`config.mk`:
```
export PLATFORM = asap7
export DESIGN_NAME = fxp8s_pe_host_flat
export DESIGN_NICKNAME = d
export VERILOG_FILES = /design/src/rtl/fxp8s_pe_host_if.sv /design/src/rtl/fxp8s_pe_host.sv /design/src/flat_wrapper.sv
export SDC_FILE = /design/constraint.sdc
export NUM_CORES = 1
export LEC_CHECK = 0
export ABC_AREA = 1
export BUFFER_PORTS_ARGS = -buffer_cell BUFx2_ASAP7_75t_R
export CORE_MARGIN = 1
export CORE_UTILIZATION = 30
export CORNER = BC
export CTS_BUF_LIST = BUFx2_ASAP7_75t_R BUFx4_ASAP7_75t_R BUFx8_ASAP7_75t_R
export CTS_CLUSTER_SIZE = 12
export DETAILED_ROUTE_END_ITERATION = 8
export SETUP_SLACK_MARGIN = 50.0
export SLEW_MARGIN = 15
export SYNTH_ARGS = -nofsm -noshare
export SYNTH_HDL_FRONTEND = slang
export SYNTH_SLANG_ARGS = --single-unit
```
`constraint.sdc`:
```
# times in ps, capacitances in fF
create_clock -name clk -period 349 [get_ports clk]
set_clock_uncertainty 15 [all_clocks]
set_input_delay 17.45 -clock clk [delete_from_list [all_inputs] [get_ports clk]]
set_output_delay 17.45 -clock clk [all_outputs]
set_load 5 [all_outputs]
```
`src/rtl/fxp8s_pe_host_if.sv`:
```
// Host <-> PE streaming interface: row beats out to the PE, result rows back.
// The host (fxp8s_pe_host) uses the master modport and the PE uses the slave modport.
interface fxp8s_pe_host_if;
  logic        en_in_data;
  logic        rdy_in_data;
  logic        in_mat;
  logic        in_mat_done;
  logic [15:0] in_data;
  logic        en_out_data;
  logic        rdy_out_data;
  logic        out_mat_done;
  logic [15:0] out_data;

  modport master (
    output en_in_data,
    output in_mat,
    output in_mat_done,
    output in_data,
    output rdy_out_data,
    input  rdy_in_data,
    input  en_out_data,
    input  out_mat_done,
    input  out_data
  );

  modport slave (
    input  en_in_data,
    input  in_mat,
    input  in_mat_done,
    input  in_data,
    input  rdy_out_data,
    output rdy_in_data,
    output en_out_data,
    output out_mat_done,
    output out_data
  );
endinterface

```
`src/rtl/fxp8s_pe_host.sv`:
```
// Host for a 2x2 FXP8S PE: holds matrices A/B, streams their rows, collects the result rows.
// Optional stall watchdog with err output when FXP8S_HOST_TIMEOUT_EN is defined.
module fxp8s_pe_host (
  input  logic       clk,
  input  logic       rstn,
  input  logic       cfg_we,
  input  logic [2:0] cfg_addr,
  input  logic [7:0] cfg_wdata,
  input  logic       start,
  output logic       busy,
  output logic       done,
  fxp8s_pe_host_if.master pe,
  input  logic [1:0] res_addr,
  output logic [7:0] res_data
`ifdef FXP8S_HOST_TIMEOUT_EN
  ,
  output logic       err
`endif
);

  typedef enum logic [1:0] {StIdle, StSend, StRecv, StDone} state_e;

  state_e     state_q, state_d;
  logic [1:0] beat_q, beat_d;
  logic       row_q, row_d;
  logic [7:0] mat_q [8];
  logic [7:0] res_q [4];
  logic       send, beat_fire, res_fire, timeout;

  assign send      = (state_q == StSend);
  assign beat_fire = send & pe.rdy_in_data;
  assign res_fire  = (state_q == StRecv) & pe.en_out_data;

`ifdef FXP8S_HOST_TIMEOUT_EN
  logic [7:0] stall_q, stall_d;
  logic       err_q, err_d;

  assign timeout = ((state_q == StSend) | (state_q == StRecv)) & ~(beat_fire | res_fire) &
                   (stall_q == 8'hFF);
  assign err     = err_q;

  always_comb begin
    stall_d = stall_q;
    err_d   = err_q;
    if ((state_d != state_q) || beat_fire || res_fire) begin
      stall_d = '0;
    end else if ((state_q == StSend) || (state_q == StRecv)) begin
      stall_d = stall_q + 8'd1;
    end
    if (timeout) begin
      err_d = 1'b1;
    end else if ((state_q == StIdle) && start) begin
      err_d = 1'b0;
    end
  end

  always_ff @(posedge clk or negedge rstn) begin
    if (!rstn) begin
      stall_q <= '0;
      err_q   <= 1'b0;
    end else begin
      stall_q <= stall_d;
      err_q   <= err_d;
    end
  end
`else
  assign timeout = 1'b0;
`endif

  always_comb begin
    state_d = state_q;
    beat_d  = beat_q;
    row_d   = row_q;
    case (state_q)
      StIdle: begin
        if (start) begin
          state_d = StSend;
          beat_d  = '0;
          row_d   = 1'b0;
        end
      end
      StSend: begin
        if (beat_fire) begin
          beat_d = beat_q + 2'd1;
          if (beat_q == 2'd3) state_d = StRecv;
        end
      end
      StRecv: begin
        if (res_fire) begin
          row_d = ~row_q;
          if (pe.out_mat_done) state_d = StDone;
        end
      end
      StDone:  state_d = StIdle;
      default: state_d = StIdle;
    endcase
    if (timeout) state_d = StIdle;
  end

  always_ff @(posedge clk or negedge rstn) begin
    if (!rstn) begin
      state_q <= StIdle;
      beat_q  <= '0;
      row_q   <= 1'b0;
    end else begin
      state_q <= state_d;
      beat_q  <= beat_d;
      row_q   <= row_d;
    end
  end

  // Matrix registers are only writable while idle so a running stream never changes under the PE.
  always_ff @(posedge clk or negedge rstn) begin
    if (!rstn) begin
      for (int i = 0; i < 8; i++) mat_q[i] <= '0;
    end else if (cfg_we && (state_q == StIdle)) begin
      mat_q[cfg_addr] <= cfg_wdata;
    end
  end

  always_ff @(posedge clk or negedge rstn) begin
    if (!rstn) begin
      for (int i = 0; i < 4; i++) res_q[i] <= '0;
    end else if (res_fire) begin
      res_q[{row_q, 1'b0}] <= pe.out_data[7:0];
      res_q[{row_q, 1'b1}] <= pe.out_data[15:8];
    end
  end

  // Beat index is {matrix, row}; beat data only changes when a beat is accepted.
  assign pe.en_in_data   = send;
  assign pe.in_mat       = send & beat_q[1];
  assign pe.in_mat_done  = send & beat_q[0];
  assign pe.in_data      = send ? {mat_q[{beat_q, 1'b1}], mat_q[{beat_q, 1'b0}]} : 16'h0000;
  assign pe.rdy_out_data = (state_q == StRecv);

  assign busy     = (state_q != StIdle);
  assign done     = (state_q == StDone);
  assign res_data = res_q[res_addr];

endmodule

```
`src/flat_wrapper.sv`:
```
// flat-port wrapper written by rule: the top's interface ports become plain ports
module fxp8s_pe_host_flat 
  (clk, rstn, cfg_we, cfg_addr, cfg_wdata, start, busy, done, res_addr, res_data, pe_en_in_data, pe_in_mat, pe_in_mat_done, pe_in_data, pe_rdy_out_data, pe_rdy_in_data, pe_en_out_data, pe_out_mat_done, pe_out_data);
  fxp8s_pe_host_if pe_i ();
  input  logic clk;
  input  logic rstn;
  input  logic cfg_we;
  input  logic [2:0] cfg_addr;
  input  logic [7:0] cfg_wdata;
  input  logic start;
  output logic busy;
  output logic done;
  input  logic [1:0] res_addr;
  output logic [7:0] res_data;
  output wire logic [$bits(pe_i.en_in_data)-1:0] pe_en_in_data;
  output wire logic [$bits(pe_i.in_mat)-1:0] pe_in_mat;
  output wire logic [$bits(pe_i.in_mat_done)-1:0] pe_in_mat_done;
  output wire logic [$bits(pe_i.in_data)-1:0] pe_in_data;
  output wire logic [$bits(pe_i.rdy_out_data)-1:0] pe_rdy_out_data;
  input wire logic [$bits(pe_i.rdy_in_data)-1:0] pe_rdy_in_data;
  input wire logic [$bits(pe_i.en_out_data)-1:0] pe_en_out_data;
  input wire logic [$bits(pe_i.out_mat_done)-1:0] pe_out_mat_done;
  input wire logic [$bits(pe_i.out_data)-1:0] pe_out_data;
  assign pe_en_in_data = pe_i.en_in_data;
  assign pe_in_mat = pe_i.in_mat;
  assign pe_in_mat_done = pe_i.in_mat_done;
  assign pe_in_data = pe_i.in_data;
  assign pe_rdy_out_data = pe_i.rdy_out_data;
  assign pe_i.rdy_in_data = pe_rdy_in_data;
  assign pe_i.en_out_data = pe_en_out_data;
  assign pe_i.out_mat_done = pe_out_mat_done;
  assign pe_i.out_data = pe_out_data;
  fxp8s_pe_host u_core (.clk(clk), .rstn(rstn), .cfg_we(cfg_we), .cfg_addr(cfg_addr), .cfg_wdata(cfg_wdata), .start(start), .busy(busy), .done(done), .pe(pe_i), .res_addr(res_addr), .res_data(res_data));
endmodule
```
==> flow_metrics.env <==
export IMPL_drtAntennaViolNets=0
export IMPL_synth_cell_type_count=26
export IMPL_end_kind="output port"
export IMPL_fill_cells=1375
export IMPL_root_buffer="BUFx4"
export IMPL_status="finished, final reports clean"
export IMPL_grt_pass1_vias=6119
export IMPL_die_area_sq_um=364
export IMPL_synth_commonest_cells="101 x DFFASRHQNx1, 83 x AO21x1, 80 x NOR2x1, 70 x INVx1, 70 x NAND2x1"
export IMPL_critPathLaunchType="flop"
export IMPL_worst_slack_ps=67.4
export IMPL_first_pass_iters=4
export IMPL_cts_buffer_depth=2
export IMPL_drcViolationCount=0
export IMPL_hold_viol=0
export IMPL_finalSetupViolCount=0
export IMPL_nNetsFinal=946
export IMPL_die_w_microns=19.1
export IMPL_async_flop_share_pct=100
export IMPL_antenna_cells=0
export IMPL_ys_warn_count=1
export IMPL_overflow=0
export IMPL_dp_slack_ps=104
export IMPL_track_usage_pct=6.51
export IMPL_routed_via_density=6.09
export IMPL_areaGrowthSynthToFinish_pct=26.4
export IMPL_gp_congestion=0.523
export IMPL_drv_slew=0
export IMPL_io_buffers=65
export IMPL_rr_worst_depth=7
export IMPL_r2r_end="u_core.res_q[21]"
export IMPL_dp_final_hpwl_microns=1190
export IMPL_yosysTopAreaCell="DFFASRHQNx1"
export IMPL_hp_class="in2async"
export IMPL_postLayoutCellArea_sq_um=111
export IMPL_max_cap_violations=0
export IMPL_cp_arrival_ps=249
export IMPL_reg2reg_slack_ps=75
export IMPL_synth_comb_area_leader="compound AO/OA/AOI/OAI gates"
export IMPL_synth_compound_area_share_pct=24.2
export IMPL_clkTransAtPathRegs_ps=23
export IMPL_fin_crit_sh_pct=80.7
export IMPL_synthSimpleGateAreaFrac_pct=23.5
export IMPL_vdd_drop_max_mv=4.17
export IMPL_dpl_instance_area_sq_um=96.9
export IMPL_critPathMaxFanout=17
export IMPL_vias=6326
export IMPL_cp_endpoint="pe_in_data[9]"
export IMPL_final_layout_size_suffix_gt1_share_pct=28.2
export IMPL_fmax_ghz=3.55
export IMPL_synthAdderAreaFrac_pct=0
export IMPL_relSlewSlack_pct=54.5
export IMPL_synth_xor_area_share_pct=0
export IMPL_synth_ff_type="DFFASRHQNx1"
export IMPL_p_leak_uw=0.0505
export IMPL_synth_seq_area_share_pct=43.7
export IMPL_period_needed_ps=282
export IMPL_setup_worst_path_start="u_core.state_q[1]"
export IMPL_die_h_microns=19.1
export IMPL_yosysMostFrequentCell="DFFASRHQNx1"
export IMPL_tightest_slew_ps=146
export IMPL_ys_seq_elements=101
export IMPL_reg2reg_from="u_core.state_q[1]"
export IMPL_tritoncts="built"
export IMPL_cts_buffers=9
export IMPL_first_iter_violations=151
export IMPL_numClockSinks=101
export IMPL_rows=62
export IMPL_routed_wl_microns=1890
export IMPL_critPathKind="reg2out"
export IMPL_h_tree_depth=3
export IMPL_core_sq_um=285
export IMPL_power_density_mw_per_mm2=19400
export IMPL_start_util_pct=30.7
export IMPL_grt_max_degree=70
export IMPL_clk_latency_ps=52
export IMPL_critical_path_required_ps=317
export IMPL_avgSynthCellArea_sq_um=0.142
export IMPL_tns_ps=0
export IMPL_synthTopCellsByArea="DFFASRHQNx1 44%, OAI21x1 9.1%, AO21x1 8.3%"
export IMPL_synth_top_area_share_pct=43.7
export IMPL_ios=66
export IMPL_stdcell_count=1039
export IMPL_syn_area_sq_um=87.5
export IMPL_syn_inst=617
export IMPL_grt_pass1_wl_microns=3070
export IMPL_routedWlPerCell_microns=1.81
export IMPL_rsz0062_at_grt="no"
export IMPL_dp_cells=870
[layer usage]
metal  vias up  GRT usage [%]  wire (microns)  share of wire (%)
M1        2476              -               -                  -
M2        3542           14.8             741                 39
M3         272           13.8             964                 51
M4          36           1.61             142                7.5
M5           0           1.30              36                1.9
M6           0              0               0                  0
M7           -              0               0                  0
[cell type report]
cell class	count	area (sq um)	share of cell area, %
Inverter	74	3.31	2.99
Tie cell	101	4.42	3.99
Clock buffer	9	0.919	0.830
Multi-Input combinational cell	398	41.8	37.8
Clock inverter	7	1.66	1.50
Timing Repair Buffer	225	16.6	15.0
Sequential cell	101	38.3	34.6
Tap cell	124	3.62	3.27
[sequential cells by signal, summed over array words and instances (netlist names)]
signal          flops
u_core.state_q      2
u_core.res_q       32
u_core.beat_q       2
u_core.mat_q       64
u_core.row_q        1
[power by group]
| part | total, uW | internal [uW] | switching (uW) |
|---|---|---|---|
| registers | 847 | 717 | 130 |
| clock network | 266 | 84.3 | 182 |
| logic | 1030 | 431 | 599 |
[what timing repair did]
item,CTS,global route
resized for setup,0,0
setup endpoints to repair,15,0
hold buffers,152,0
setup buffers,1,0
endpoints found under the hold margin,148,0
[placed cells by master, fill, tap and decap left out, drive strengths merged, types with 2 or more instances in the layout]
master	Yosys	final
AND2	3	3
AND3	2	2
AO21	83	83
AO22	16	16
AOI21	32	32
BUF	43	234
CKINVDC	0	4
DFFASRHQN	101	101
INV	74	77
NAND2	77	77
NAND3	34	34
NOR2	80	80
OAI21	68	68
TIEHI	1	101
[per-stage QoR]
stage | hold slack [ps] | utilization (%) | power, uW
3_3_place_gp | 18.7 | 34.0 | 1800
2_1_floorplan | -14.5 | - | 1680
3_5_place_dp | 18.6 | 34.0 | 1800
6_report | 5.26 | 38.9 | 2140
4_1_cts | 5.11 | 38.9 | 2150
5_1_grt | 7.17 | 38.9 | 2230
[worst min-delay path by stage]
| stage | end | slack [ps] | cells past startpoint | start |
|---|---|---|---|---|
| 6_report | u_core.state_q[1] | 5 | 4 | rstn |
| 4_1_cts | u_core.state_q[1] | 5 | 4 | rstn |
| 3_5_place_dp | u_core.res_q[17] | 19 | 3 | pe_out_data[9] |
| 2_1_floorplan | u_core.beat_q[0] | -14 | 0 | rstn |
| 3_3_place_gp | u_core.res_q[13] | 19 | 3 | pe_out_data[5] |
| 5_1_grt | u_core.mat_q[10] | 7 | 5 | cfg_we |
[worst max-delay path: stages (launching register included)]
cell,delay (ps)
DFFASRHQNx1,72
NAND2x2,28
NOR2x1,38
AO22x1,31
BUFx2,20
[logic make-up after synthesis]
family                 Yosys count
AO/OA/AOI/OAI                  200
AND/OR/NAND/NOR                198
buffers and inverters          117
other                            1
flip-flops                     101
(Power assumes the default switching activity.)
